### config.mk
export PLATFORM = asap7
export DESIGN_NAME = mmio_arbiter
export DESIGN_NICKNAME = d
export VERILOG_FILES = /design/src/rtl/mmio_pkg.sv /design/src/rtl/mmio_arbiter_rr_arb2.sv /design/src/rtl/mmio_arbiter.sv
export SDC_FILE = /design/constraint.sdc
export NUM_CORES = 1
export LEC_CHECK = 0
export CORE_ASPECT_RATIO = 1.5
export CORE_MARGIN = 0.5
export CORE_UTILIZATION = 45
export CORNER = WC
export CTS_CLUSTER_SIZE = 24
export DETAILED_ROUTE_END_ITERATION = 7
export DONT_BUFFER_PORTS = 1
export HOLD_SLACK_MARGIN = 3.0
export SETUP_SLACK_MARGIN = 15.0
export SLEW_MARGIN = 25
export SYNTH_ARGS = -nofsm -noshare
export SYNTH_HDL_FRONTEND = slang
export SYNTH_SLANG_ARGS = --single-unit
### constraint.sdc
# times in ps, capacitances in fF
create_clock -name clock -period 404 [get_ports clock]
set_input_delay 60.6 -clock clock [delete_from_list [all_inputs] [get_ports clock]]
set_output_delay 60.6 -clock clock [all_outputs]
set_load 5 [all_outputs]
### src/rtl/mmio_pkg.sv
// Shared types for the MMIO request/response bus and the two-port arbiter.
package mmio_pkg;

  typedef struct packed {
    logic        is_cached;
    logic        is_aligned;
    logic [31:0] addr;
    logic [1:0]  len;
    logic [31:0] data;
    logic        func;
    logic [3:0]  strb;
  } mmio_req_t;

  localparam logic MMIO_RD = 1'b0;
  localparam logic MMIO_WR = 1'b1;

  typedef enum logic [1:0] {
    IDLE = 2'd0,
    REQ  = 2'd1,
    RESP = 2'd2
  } arb_state_e;

endpackage

### src/rtl/mmio_arbiter_rr_arb2.sv
// Two-way combinational arbiter: one-hot grant from request vector and previous winner.
module rr_arb2 (
  input  logic [1:0] req,
  input  logic       last_grant,
  input  logic       fixed_prio,
  output logic [1:0] grant
);

  always_comb begin
    grant = 2'b00;
    case (req)
      2'b01:   grant = 2'b01;
      2'b10:   grant = 2'b10;
      // On a tie, in0 wins when fixed or when in1 had the last turn.
      2'b11:   grant = (fixed_prio || last_grant) ? 2'b01 : 2'b10;
      default: grant = 2'b00;
    endcase
  end

endmodule

### src/rtl/mmio_arbiter.sv
// Merges two MMIO requesters onto one device port with a single outstanding transaction.
//   state | meaning
//   IDLE  | no transaction held, arbitrating between in0/in1
//   REQ   | latched request presented on out_req
//   RESP  | device response routed to the granted requester
module mmio_arbiter
  import mmio_pkg::*;
#(
  parameter int FIXED_PRIO = 0
) (
  input  logic        clock,
  input  logic        reset,

  input  logic        in0_req_valid,
  output logic        in0_req_ready,
  input  logic        in0_req_bits_is_cached,
  input  logic        in0_req_bits_is_aligned,
  input  logic [31:0] in0_req_bits_addr,
  input  logic [1:0]  in0_req_bits_len,
  input  logic [31:0] in0_req_bits_data,
  input  logic        in0_req_bits_func,
  input  logic [3:0]  in0_req_bits_strb,
  output logic        in0_resp_valid,
  input  logic        in0_resp_ready,
  output logic [31:0] in0_resp_bits_data,

  input  logic        in1_req_valid,
  output logic        in1_req_ready,
  input  logic        in1_req_bits_is_cached,
  input  logic        in1_req_bits_is_aligned,
  input  logic [31:0] in1_req_bits_addr,
  input  logic [1:0]  in1_req_bits_len,
  input  logic [31:0] in1_req_bits_data,
  input  logic        in1_req_bits_func,
  input  logic [3:0]  in1_req_bits_strb,
  output logic        in1_resp_valid,
  input  logic        in1_resp_ready,
  output logic [31:0] in1_resp_bits_data,

  output logic        out_req_valid,
  input  logic        out_req_ready,
  output logic        out_req_bits_is_cached,
  output logic        out_req_bits_is_aligned,
  output logic [31:0] out_req_bits_addr,
  output logic [1:0]  out_req_bits_len,
  output logic [31:0] out_req_bits_data,
  output logic        out_req_bits_func,
  output logic [3:0]  out_req_bits_strb,
  input  logic        out_resp_valid,
  output logic        out_resp_ready,
  input  logic [31:0] out_resp_bits_data
);

  arb_state_e state_q, state_d;
  logic       grant_q, grant_d;
  logic       last_grant_q, last_grant_d;
  mmio_req_t  req_q, req_d;

  mmio_req_t  in0_bits, in1_bits, out_bits;
  logic [1:0] arb_gnt;
  logic       in_idle, in_req, in_resp, sel_resp_ready;

  assign in0_bits = '{is_cached: in0_req_bits_is_cached, is_aligned: in0_req_bits_is_aligned,
                      addr: in0_req_bits_addr, len: in0_req_bits_len, data: in0_req_bits_data,
                      func: in0_req_bits_func, strb: in0_req_bits_strb};
  assign in1_bits = '{is_cached: in1_req_bits_is_cached, is_aligned: in1_req_bits_is_aligned,
                      addr: in1_req_bits_addr, len: in1_req_bits_len, data: in1_req_bits_data,
                      func: in1_req_bits_func, strb: in1_req_bits_strb};

  rr_arb2 u_arb (
    .req        ({in1_req_valid, in0_req_valid}),
    .last_grant (last_grant_q),
    .fixed_prio (FIXED_PRIO != 0),
    .grant      (arb_gnt)
  );

  // Every handshake output is qualified by reset so nothing leaks while it is held low.
  assign in_idle        = reset && (state_q == IDLE);
  assign in_req         = reset && (state_q == REQ);
  assign in_resp        = reset && (state_q == RESP);
  assign sel_resp_ready = grant_q ? in1_resp_ready : in0_resp_ready;

  always_comb begin
    state_d      = state_q;
    grant_d      = grant_q;
    last_grant_d = last_grant_q;
    req_d        = req_q;
    case (state_q)
      IDLE: begin
        if (arb_gnt != 2'b00) begin
          grant_d      = arb_gnt[1];
          last_grant_d = arb_gnt[1];
          req_d        = arb_gnt[1] ? in1_bits : in0_bits;
          state_d      = REQ;
        end
      end
      REQ:     if (out_req_ready) state_d = RESP;
      RESP:    if (out_resp_valid && sel_resp_ready) state_d = IDLE;
      default: state_d = IDLE;
    endcase
  end

  always_ff @(posedge clock) begin
    if (!reset) begin
      state_q      <= IDLE;
      grant_q      <= 1'b0;
      last_grant_q <= 1'b1;
      req_q        <= '0;
    end else begin
      state_q      <= state_d;
      grant_q      <= grant_d;
      last_grant_q <= last_grant_d;
      req_q        <= req_d;
    end
  end

  assign in0_req_ready = in_idle && arb_gnt[0];
  assign in1_req_ready = in_idle && arb_gnt[1];

  assign out_bits                = reset ? req_q : '0;
  assign out_req_valid           = in_req;
  assign out_req_bits_is_cached  = out_bits.is_cached;
  assign out_req_bits_is_aligned = out_bits.is_aligned;
  assign out_req_bits_addr       = out_bits.addr;
  assign out_req_bits_len        = out_bits.len;
  assign out_req_bits_data       = out_bits.data;
  assign out_req_bits_func       = out_bits.func;
  assign out_req_bits_strb       = out_bits.strb;

  assign in0_resp_valid     = in_resp && !grant_q && out_resp_valid;
  assign in1_resp_valid     = in_resp &&  grant_q && out_resp_valid;
  assign in0_resp_bits_data = (in_resp && !grant_q) ? out_resp_bits_data : 32'h0;
  assign in1_resp_bits_data = (in_resp &&  grant_q) ? out_resp_bits_data : 32'h0;
  assign out_resp_ready     = in_resp && sel_resp_ready;

endmodule
# Yosys cells after proc, flatten, opt, wreduce, memory -nomap -nowiden
# Cells that the tools add are included.
# Widths: inputs -> output; s select.
[op_classes] reduce_logical=16 n_eq_ne=8 muxes=11
[ops] cell="$mux 73" n=2
[ops] cell="$mux 32" n=2
[ops] cell="$pmux 2 s3" n=2
[ops] cell="$logic_and 1x1->1" n=11
[ops] cell="$mux 2" n=4
[ops] cell="$eq 2x2->1 const B" n=3
[ops] cell="$eq 2x1->1 const B" n=2
[ops] cell="$ne 2x1->1 const B" n=2
[ops] cell="$reduce_and 3->1" n=1
[ops] cell="$logic_not 2->1" n=1
[ops] cell="$ne 2x2->1 const B" n=1
[ops] cell="$reduce_and 2->1" n=1
[ops] cell="$reduce_bool 2->1" n=1
[ops] cell="$logic_not 1->1" n=1
[ops] cell="$mux 1" n=1
[totals] register_bits=77 out_inout_bits=143

# Depth between registers and ports, before layout
# Gate-level depths: netlist of the first run.
[logic_depth] depth_word=5 depth_mapped=8 ltp_nobuf=4

# Hierarchy
# A second synthesis of the first run with hierarchy kept.
[unflattened] hier_cells=669 hier_area_um2=76.064
[by_module_without_submodules] mod="mmio_arbiter" area_per_inst_um2=75.714 cells_per_inst=665 instances=1
[by_module_without_submodules] mod="rr_arb2" area_per_inst_um2=0.350 cells_per_inst=4 instances=1

# Least setup slack after synthesis of the first run
# No wires, ideal clock.
[synth_path] kind="flip-flop to output port" start="register state_q[1]" end="output port in1_resp_bits_data[13]" path_buffers=2 t_arrival_ps=323.9 stages_incl_launch_ff=6 slack_ps=19.5 path_cell_list="DFFHQNx1 -> INVx1 -> AND3x1 -> BUFx2 -> BUFx2 -> AND3x1"
[synth_between] elab_chain_cells=4
[synth_rtl] item="from (decl)" line="mmio_arbiter.sv:54" source="arb_state_e state_q, state_d;"
[synth_rtl] item="from (signal assigned)" line="mmio_arbiter.sv:110" source="state_q <= state_d;"
[synth_rtl] item="$eq 2x2->1" line="mmio_arbiter.sv:80" source="assign in_resp = reset && (state_q == RESP);"
[synth_rtl] item="$logic_and 1x1->1" line="mmio_arbiter.sv:80"
[synth_rtl] item="$logic_and 1x1->1" line="mmio_arbiter.sv:133" source="assign in1_resp_bits_data = (in_resp && grant_q) ? out_resp_bits_data : 32'h0;"
[synth_rtl] item="$mux 32" line="mmio_arbiter.sv:133"
[synth_rtl] item="to (decl)" line="mmio_arbiter.sv:38" source="output logic [31:0] in1_resp_bits_data,"
# Every way passes these cells.

# Final worst setup path of the first run
[layout_path] start="register state_q[1]" end="output port in1_resp_bits_data[8]"
# Same word-level chain as after synthesis.

==> results of run 1 <==
worst paths after layout:
| check | start | end | slack (ps) | cells after the start |
|---|---|---|---|---|
| max | state_q[1]$_SDFFE_PN0P_ | in1_resp_bits_data[8] | -8 | 4 |
| min | in1_req_valid | grant_q$_SDFFE_PN0P_ | 11 | 2 |
| max reg2reg | state_q[0]$_SDFFE_PN0P_ | req_q[18]$_SDFFE_PN0P_ | 25 | 6 |
| min reg2reg | req_q[22]$_SDFFE_PN0P_ | req_q[22]$_SDFFE_PN0P_ | 113 | 2 |
synthesized netlist by cell type (all sizes together):
library cell,instances
INV,80
NAND2,3
AOI21,1
AO32,1
AND3,69
AO21,2
OR3,1
AO221,73
BUF,146
OA21,1
AO22,2
OA211,73
AND2,150
DFFHQN,77
AND4,2
OAI21,1
registers in the layout, indices dropped and copies added, names as in the netlist:
name,flops
last_grant_q,1
state_q,2
req_q,73
grant_q,1
layout make-up:
class,count,area (um^2)
clock inverter,3,0.2624
fill,874,97.38
sequential,77,22.45
clock buffer,12,1.910
multi-input combinational,379,47.81
tap,122,3.558
timing repair buffer,31,3.660
inverter,80,3.514
cell usage in the layout, fill, tap and decap left out, types with 3 or more instances in the layout:
master,Yosys,layout
AND2x2,149,147
BUFx4f,1,4
BUFx2,59,12
BUFx12f,0,3
INVx1,80,79
BUFx3,7,3
AND3x4,0,67
BUFx5,0,3
DFFHQNx1,77,77
AND2x4,1,3
NAND2x1,3,3
BUFx6f,79,5
BUFx4,0,10
AO221x1,73,73
OA211x2,73,73
cell families (layout without fill, tap and decap cells):
group	Yosys count	in the layout	synth area share (%)
buf+inv	226	126	24.35
compound gates	154	154	24.35
simple gates	225	225	24.02
flops	77	77	27.28
stage by stage:
| stage | setup WS [ps] | cells | area, um^2 |
|---|---|---|---|
| 3_5_place_dp | 47.13 | 672 | 70.74 |
| 3_3_place_gp | 49.16 | 672 | 70.74 |
| 4_1_cts | -12.09 | 702 | 82.92 |
| 6_report | -7.772 | 704 | 83.16 |
| 2_1_floorplan | 19.52 | 682 | 82.32 |
| 5_1_grt | -27.06 | 704 | 83.16 |
per-layer routing:
layer | global-route usage, % | share of wire [%] | up-vias
M1 | - | - | 2065
M2 | 21.28 | 36 | 2853
M3 | 19.69 | 46 | 519
M4 | 4.434 | 12 | 156
M5 | 3.427 | 6.4 | 0
M6 | 0 | 0 | 0
M7 | 0 | 0 | -
power groups by stage:
stage          clock (W)  sequential [W]  combinational (W)
6_report        0.000141        0.000223           0.000180
5_1_grt         0.000149        0.000224           0.000189
4_1_cts         0.000144        0.000223           0.000180
3_5_place_dp           0        0.000230           0.000165
3_3_place_gp           0        0.000230           0.000164
2_1_floorplan          0        0.000230           0.000226
repair_timing:
item | in CTS | in global routing
endpoints found under the hold margin | 64 | 0
setup buffers | 5 | 1
pin swaps | 4 | 1
hold buffers | 7 | 0
gates cloned | 3 | 1
endpoints found under the setup margin | 67 | 89
==> flow_metrics.py, run 1 <==
metrics = {
    "sta": {
        "slew_viol_final": 0,
        "tightest_slew_ps": 126.3,
        "fin_worst_skew_ps": 7.052,
        "rsz0062_at_grt": "yes",
        "setup_viol": 67,
        "hold_slack_ps": 10.78,
        "fmax_mhz": 2429,
        "period_share_pct": 101.9,
        "fin_ws_ps": -7.772,
        "period_minus_slack_ps": 411.8,
        "finalHoldViolations": 0,
        "tns_ps": -334.7,
        "maxSlewHeadroom_pct": 60.53,
    },
    "clock_network": {
        "numCtsBuffers": 9,
        "clkTransAtPathRegs_ps": 38,
        "htree_levels": 3,
        "cts_sinks": 77,
        "clockBufferDepth": 2,
        "root_buffer": "BUFx4",
        "clk_latency_ps": 92,
        "cts_tree": "done",
    },
    "synth": {
        "netlist.area_leader.share_pct": 27.28,
        "yosysSeqAreaShare_pct": 27.28,
        "syn-num-nets": 868,
        "yosysWarningCount": 1,
        "syn_avg_cell_area_um2": 0.1207,
        "synth_top_cell_by_area": "DFFHQNx1",
        "ys_types": 20,
        "synth_area_um2": 82.32,
        "synth_area_leaders": "DFFHQNx1 (27%), AND2x2 (16%), BUFx6f (14%), AO221x1 (13%), OA211x2 (10%)",
        "syn_inst": 682,
        "ys_seq_elements": 77,
    },
    "critical_path": {
        "worstPathArrival_ps": 351,
        "crit_family": "simple AND/OR/NAND/NOR gates",
        "worstSetupPathType": "reg2out",
        "cp-end-kind": "output port",
        "path_max_fanout": 23,
        "crit_buf_inv": 2,
        "slowest_stage": "DFFHQNx1",
        "crit_path_max_incr_delay_ps": 85,
        "path_cells": "INVx1 -> AND3x4 -> BUFx12f -> AND3x4",
        "required_ps": 343,
        "worst_setup_path_start_kind": "register",
        "critPathMostFrequentCell": "AND3x4",
    },
    "floorplan": {
        "die_area_um2": 211.5,
        "initial_core_util_pct": 45.59,
        "core_um2": 180.5,
        "io_pins": 329,
        "die_x_um": 12.04,
        "std_cell_rows": 61,
        "die_height_um": 17.57,
    },
    "power": {
        "p_switching_w": 0.0001692,
        "ir_drop_v": 0.003186,
        "power_w": 0.0005439,
        "clkPwrFrac_pct": 25.8,
        "switching_share_pct": 31.11,
        "seqPwrFrac_pct": 41.0,
        "p_int_w": 0.0003735,
        "pwr_density_cell_mw_per_mm2": 6540,
        "p_leak_nw": 1133,
        "power.share.combinational_pct": 33.1,
    },
    "route": {
        "wl_m2_um": 648,
        "viasPerCell": 7.945,
        "wl_m3_um": 819,
        "num_vias": 5593,
        "dr.pass1.iters": 4,
        "drt-total-wl_um": 1798,
        "route.detailed.drc": 0,
        "drtIter0Drc": 200,
        "ant_nets": 0,
        "wl_m4_um": 215,
        "routedWlPerCell_um": 2.554,
    },
    "grt": {
        "first_global_vias": 5468,
        "grt_max_degree": 87,
        "grt_pass1_wl_um": 2748,
        "gr-total-overflow": 0,
        "grt_util_all_layers_pct": 9.976,
    },
    "placed_design": {
        "hpwl_um": 1131,
        "portBuffers": 0,
        "gp_congestion": 0.5613,
    },
    "outcome": {
        "violations": "setup timing",
        "outcome": "complete, but fails checks",
    },
    "finish": {
        "diodes": 0,
        "area_delta_synth_final_pct": 1.027,
        "fin_nets": 764,
        "drive_above_1_share_pct": 58.76,
        "postLayoutCoreUtil_pct": 46.06,
    },
    "min_path": {
        "holdCritPathClass": "in2reg",
    },
    "run": {
        "drv_cap": 0,
    },
}
Note: power is estimated with default switching activity, not from simulation.
==> run 2, diff against run 1 <==
- CORE_UTILIZATION: 45 -> 40
==> run 2 against run 1 <==
The run still ends with setup timing unresolved; design area grew 0.86%; worst setup slack lost 7.6 ps; clock skew shrank 1.2 ps; clock power shrank 9%; count of clock-buffer cells in the layout shrank 1; critical endpoint is now in0_resp_bits_data[30]; highest routed layer unchanged.
==> flow_metrics.py, run 2 (synthesized netlist as in run 1, its figures left out) <==
metrics = {
    "power": {
        "ir_drop_v": 0.001490,
        "p_leak_nw": 1138,
        "pwr_density_cell_mw_per_mm2": 6380,
        "power_w": 0.0005351,
    },
    "finish": {
        "regMostFlops": "req_q",
        "stdcell_count": 717,
        "diodes": 0,
        "fillers": 935,
        "mostFrequentLayoutCell": "AND2x2",
        "drive_above_1_share_pct": 59.59,
        "largest_reg_flops": 73,
        "fin_nets": 770,
        "final_cell_mix": "AND2x2 (149), INVx1 (78), DFFHQNx1 (77), AO221x1 (73), OA211x2 (73)",
        "regArea_um2": 22.45,
        "reg_top3": "req_q (73), state_q (2)",
        "multi_input_area_um2": 47.75,
        "area_delta_synth_final_pct": 1.895,
    },
    "clock_network": {
        "cts_sinks": 77,
        "htree_levels": 3,
        "clk_latency_ps": 94,
        "root_buffer": "BUFx4",
        "cts_tree": "done",
        "numCtsBuffers": 9,
        "clkTransAtPathRegs_ps": 39,
        "clockBufferDepth": 2,
    },
    "sta": {
        "period_minus_slack_ps": 419.4,
        "fin_worst_skew_ps": 5.809,
        "hold_slack_ps": 21.94,
        "maxSlewHeadroom_pct": 60.00,
        "slew_viol_final": 0,
        "tightest_slew_ps": 128.0,
        "finalHoldViolations": 0,
        "fmax_mhz": 2384,
        "rsz0062_at_grt": "yes",
        "fin_ws_ps": -15.40,
        "setup_viol": 67,
        "tns_ps": -824.1,
        "period_share_pct": 103.8,
    },
    "critical_path": {
        "worstPathArrival_ps": 359,
        "crit_buf_inv": 2,
        "slowest_stage": "DFFHQNx1",
        "worst_setup_path_start_kind": "register",
        "path_cells": "INVx1 -> AND3x4 -> BUFx12f -> AND3x4",
        "required_ps": 343,
        "cp-end-kind": "output port",
        "crit_family": "simple AND/OR/NAND/NOR gates",
        "crit_path_max_incr_delay_ps": 86,
        "worstSetupPathType": "reg2out",
        "critPathMostFrequentCell": "AND3x4",
        "path_max_fanout": 18,
    },
    "floorplan": {
        "core_um2": 201.6,
        "die_height_um": 18.57,
        "io_pins": 329,
        "die_x_um": 12.71,
        "std_cell_rows": 64,
        "initial_core_util_pct": 40.84,
        "die_area_um2": 236.1,
    },
    "grt": {
        "gr-total-overflow": 0,
        "grt_util_all_layers_pct": 9.158,
        "grt_max_degree": 81,
        "first_global_vias": 5514,
        "grt_pass1_wl_um": 2734,
    },
    "placed_design": {
        "dp_cells": 679,
        "hpwl_um": 1178,
        "portBuffers": 0,
        "gp_congestion": 0.5784,
    },
    "route": {
        "num_vias": 5772,
        "drt-total-wl_um": 1965,
        "routedWlPerCell_um": 2.741,
        "route.detailed.drc": 0,
        "drtIter0Drc": 194,
        "dr.pass1.iters": 4,
        "viasPerCell": 8.050,
        "ant_nets": 0,
    },
    "outcome": {
        "violations": "setup timing",
        "outcome": "complete, but fails checks",
    },
    "run": {
        "drv_cap": 0,
    },
    "min_path": {
        "holdCritPathClass": "in2reg",
    },
}
## run 2: cell types whose count changed in the layout (fill, tap and decap cells not counted), moves of 2 or more
cell and change:
AND2x4 -2, BUFx2 +3, BUFx3 +2, INVx5 +2, BUFx4f -3, BUFx6f +2
AND2x2 +2
## run 2: report_power, final
part,switching (W),leakage [nW],internal (W)
sequential,0.00000700,219,0.000216
clock,0.0000676,34.2,0.0000600
combinational,0.000101,885,0.0000827
## run 2: cell type report
cell class,count,share of cell area (%)
Sequential cell,77,26.77
Tap cell,128,4.450
Multi-Input combinational cell,379,56.93
Inverter,80,4.207
Clock buffer,11,1.756
Clock inverter,5,0.7996
Timing Repair Buffer,37,5.093
## run 2: path summary, 6_finish.rpt
kind                                              start                        end  slack [ps]  cells past startpoint
worst max register to register  state_q[0]$_SDFFE_PN0P_      req_q[6]$_SDFFE_PN0P_          22                      6
worst min register to register   req_q[27]$_SDFFE_PN0P_     req_q[27]$_SDFFE_PN0P_         113                      2
worst max-delay path            state_q[1]$_SDFFE_PN0P_     in0_resp_bits_data[30]         -15                      4
worst min-delay path                      in0_req_valid  last_grant_q$_SDFFE_PN1P_          22                      3
## run 2: tightest hold or removal path, cell delays in order
cell	delay, ps
BUFx2	21
AOI21x1	13
OR3x1	44
## run 2: layer usage
metal | GRT usage [%] | vias to the layer above | routed length [um]
M4 | 3.659 | 181 | 222
M5 | 4.112 | 0 | 140
M3 | 19.34 | 576 | 933
M1 | - | 2078 | -
M6 | 0 | 0 | 0
M2 | 17.47 | 2937 | 669
M7 | 0 | - | 0
## run 2: timing repair
item | CTS | global route
pin swaps | 3 | 1
gates cloned | 5 | 0
endpoints found under the setup margin | 69 | 122
endpoints found under the hold margin | 66 | 0
hold buffers | 8 | 0
setup buffers | 9 | 0
## run 2: stage by stage
stage / setup slack [ps] / cell area [um^2] / util, %
2_1_floorplan: 19.52 / 82.32 / -
3_3_place_gp: 42.43 / 70.96 / 35.21
3_5_place_dp: 39.68 / 70.96 / 35.21
4_1_cts: -19.00 / 79.91 / 39.65
5_1_grt: -33.19 / 83.88 / 41.62
6_report: -15.40 / 83.88 / 41.62
==> run 3, diff against run 2 <==
- CORE_UTILIZATION: 40 -> 30
==> run 3 against run 2 <==
The run still ends with setup timing unresolved; global-route usage is 1.4 points lower; die area is 31% higher; combinational power hardly changed; count of clock-buffer cells in the layout increased by 2; first-iteration DRC count up 32%; sequential power hardly changed; critical path type unchanged; critical endpoint is now in0_resp_bits_data[10]; highest routed layer unchanged.
==> flow_metrics.py, run 3 (synthesized netlist as in run 1, its figures left out) <==
metrics = {
    "power": {
        "power_w": 0.0005322,
        "p_leak_nw": 1137,
        "clkPwrFrac_pct": 23.1,
        "p_int_w": 0.0003606,
        "p_switching_w": 0.0001705,
        "power.share.combinational_pct": 35.0,
        "seqPwrFrac_pct": 42.0,
        "pwr_density_cell_mw_per_mm2": 6316,
        "switching_share_pct": 32.04,
        "ir_drop_v": 0.001815,
    },
    "sta": {
        "slew_viol_final": 0,
        "fmax_mhz": 2362,
        "fin_worst_skew_ps": 6.004,
        "rsz0062_at_grt": "yes",
        "setup_viol": 67,
        "period_share_pct": 104.8,
        "finalHoldViolations": 0,
        "maxSlewHeadroom_pct": 56.23,
        "tightest_slew_ps": 140.1,
        "period_minus_slack_ps": 423.4,
        "fin_ws_ps": -19.42,
    },
    "floorplan": {
        "io_pins": 329,
        "die_height_um": 21.29,
        "die_area_um2": 309.2,
        "initial_core_util_pct": 30.64,
        "die_x_um": 14.53,
        "core_um2": 268.7,
        "std_cell_rows": 74,
    },
    "finish": {
        "diodes": 0,
        "largest_reg_flops": 73,
        "area_delta_synth_final_pct": 2.373,
        "regMostFlops": "req_q",
        "postLayoutCoreUtil_pct": 31.37,
        "fin_nets": 771,
        "reg_top3": "req_q (73), state_q (2)",
        "final_cell_mix": "AND2x2 (147), INVx1 (79), DFFHQNx1 (76), AO221x1 (73), OA211x2 (73)",
        "drive_above_1_share_pct": 58.91,
        "mostFrequentLayoutCell": "AND2x2",
    },
    "critical_path": {
        "reg2reg_from": "last_grant_q$_SDFFE_PN1P_",
        "critPathMostFrequentCell": "AND3x4",
        "worst_setup_path_start_kind": "register",
        "required_ps": 343,
        "worstPathArrival_ps": 363,
        "reg2reg_slack_ps": 25,
        "crit_path_max_incr_delay_ps": 87,
        "path_max_fanout": 23,
        "worstSetupPathType": "reg2out",
        "r2r_end": "req_q[2]$_SDFFE_PN0P_",
        "rr_worst_depth": 6,
        "cp-end-kind": "output port",
        "path_cells": "INVx1 -> AND3x4 -> BUFx12f -> AND3x4",
        "slowest_stage": "DFFHQNx1",
    },
    "placed_design": {
        "pre_cts_slack_ps": 28.73,
        "portBuffers": 0,
        "hpwl_um": 1316,
        "gp_congestion": 0.5988,
    },
    "grt": {
        "grt_util_all_layers_pct": 7.786,
        "grt_max_degree": 95,
        "grt_pass1_wl_um": 2989,
        "first_global_vias": 5456,
        "gr-total-overflow": 0,
    },
    "clock_network": {
        "htree_levels": 3,
        "cts_tree": "done",
        "clockBufferDepth": 2,
        "numCtsBuffers": 9,
        "clkTransAtPathRegs_ps": 37,
        "root_buffer": "BUFx4",
        "clk_latency_ps": 94,
        "cts_sinks": 77,
    },
    "min_path": {
        "min_from": "in0_req_bits_addr[14]",
        "min_to": "req_q[53]$_SDFFE_PN0P_",
        "holdPathStages": 2,
        "holdCritPathClass": "in2reg",
    },
    "run": {
        "drv_cap": 0,
    },
    "route": {
        "num_vias": 5745,
        "drtIter0Drc": 257,
        "viasPerCell": 7.795,
        "routedWlPerCell_um": 2.803,
        "dr.pass1.iters": 4,
        "route.detailed.drc": 0,
        "ant_nets": 0,
        "drt-total-wl_um": 2066,
    },
    "outcome": {
        "outcome": "complete, but fails checks",
        "violations": "setup timing",
    },
}
run 3: area by class of cell:
class / instances / area, um^2
Timing Repair Buffer: 38 / 4.491
Clock buffer: 13 / 1.648
Clock inverter: 2 / 0.1458
Inverter: 80 / 3.543
Sequential cell: 77 / 22.47
Tap cell: 148 / 4.316
Multi-Input combinational cell: 379 / 47.66
Fill cell: 1160 / 184.4
run 3: worst max path at each step:
stage,end,depth (start not counted),slack (ps),startpoint
after floorplan,in1_resp_bits_data[13],5,20,state_q[1]$_SDFFE_PN0P_
after global placement,in1_resp_bits_data[16],4,33,state_q[1]$_SDFFE_PN0P_
after detailed placement,in1_resp_bits_data[21],4,29,state_q[1]$_SDFFE_PN0P_
after CTS,in1_resp_bits_data[5],4,-22,state_q[1]$_SDFFE_PN0P_
after global routing,in0_resp_bits_data[10],4,-38,state_q[1]$_SDFFE_PN0P_
final,in0_resp_bits_data[10],4,-19,state_q[1]$_SDFFE_PN0P_
run 3: critical path: cells and delay by family (launching register included):
kind / cells / cell delay (ps)
flops: 1 / 87
buf+inv: 2 / 65
simple gates: 2 / 109
run 3: timing repair:
action,4_1_cts,5_1_grt
hold buffers,9,0
gates cloned,3,1
pin swaps,4,2
setup buffers,10,1
endpoints found under the hold margin,57,0
setup endpoints to repair,69,105
run 3: stage by stage:
step / TNS (ps) / instance area (um^2) / hold slack [ps] / instances
6_report: -1077 / 84.27 / 25.83 / 737
5_1_grt: -2316 / 84.27 / 13.67 / 737
4_1_cts: -1252 / 83.94 / 3.253 / 735
3_5_place_dp: 0 / 71.59 / 76.75 / 698
3_3_place_gp: 0 / 71.59 / 77.35 / 698
2_1_floorplan: 0 / 82.32 / 74.31 / 682
run 3: routing by layer:
layer | wire length [um] | vias up | global-route usage [%]
M1 | - | 2079 | -
M2 | 703 | 2895 | 15.32
M3 | 879 | 528 | 13.82
M4 | 278 | 243 | 5.046
M5 | 204 | 0 | 4.588
M6 | 0 | 0 | 0
M7 | 0 | - | 0
run 3: power by group through the flow:
| stage | clock, W | sequential [W] | combinational (W) |
|---|---|---|---|
| global route | 0.000133 | 0.000224 | 0.000195 |
| floorplan | 0 | 0.000230 | 0.000226 |
| CTS | 0.000127 | 0.000223 | 0.000184 |
| finish | 0.000123 | 0.000223 | 0.000186 |
| global placement | 0 | 0.000230 | 0.000167 |
| detailed placement | 0 | 0.000230 | 0.000167 |
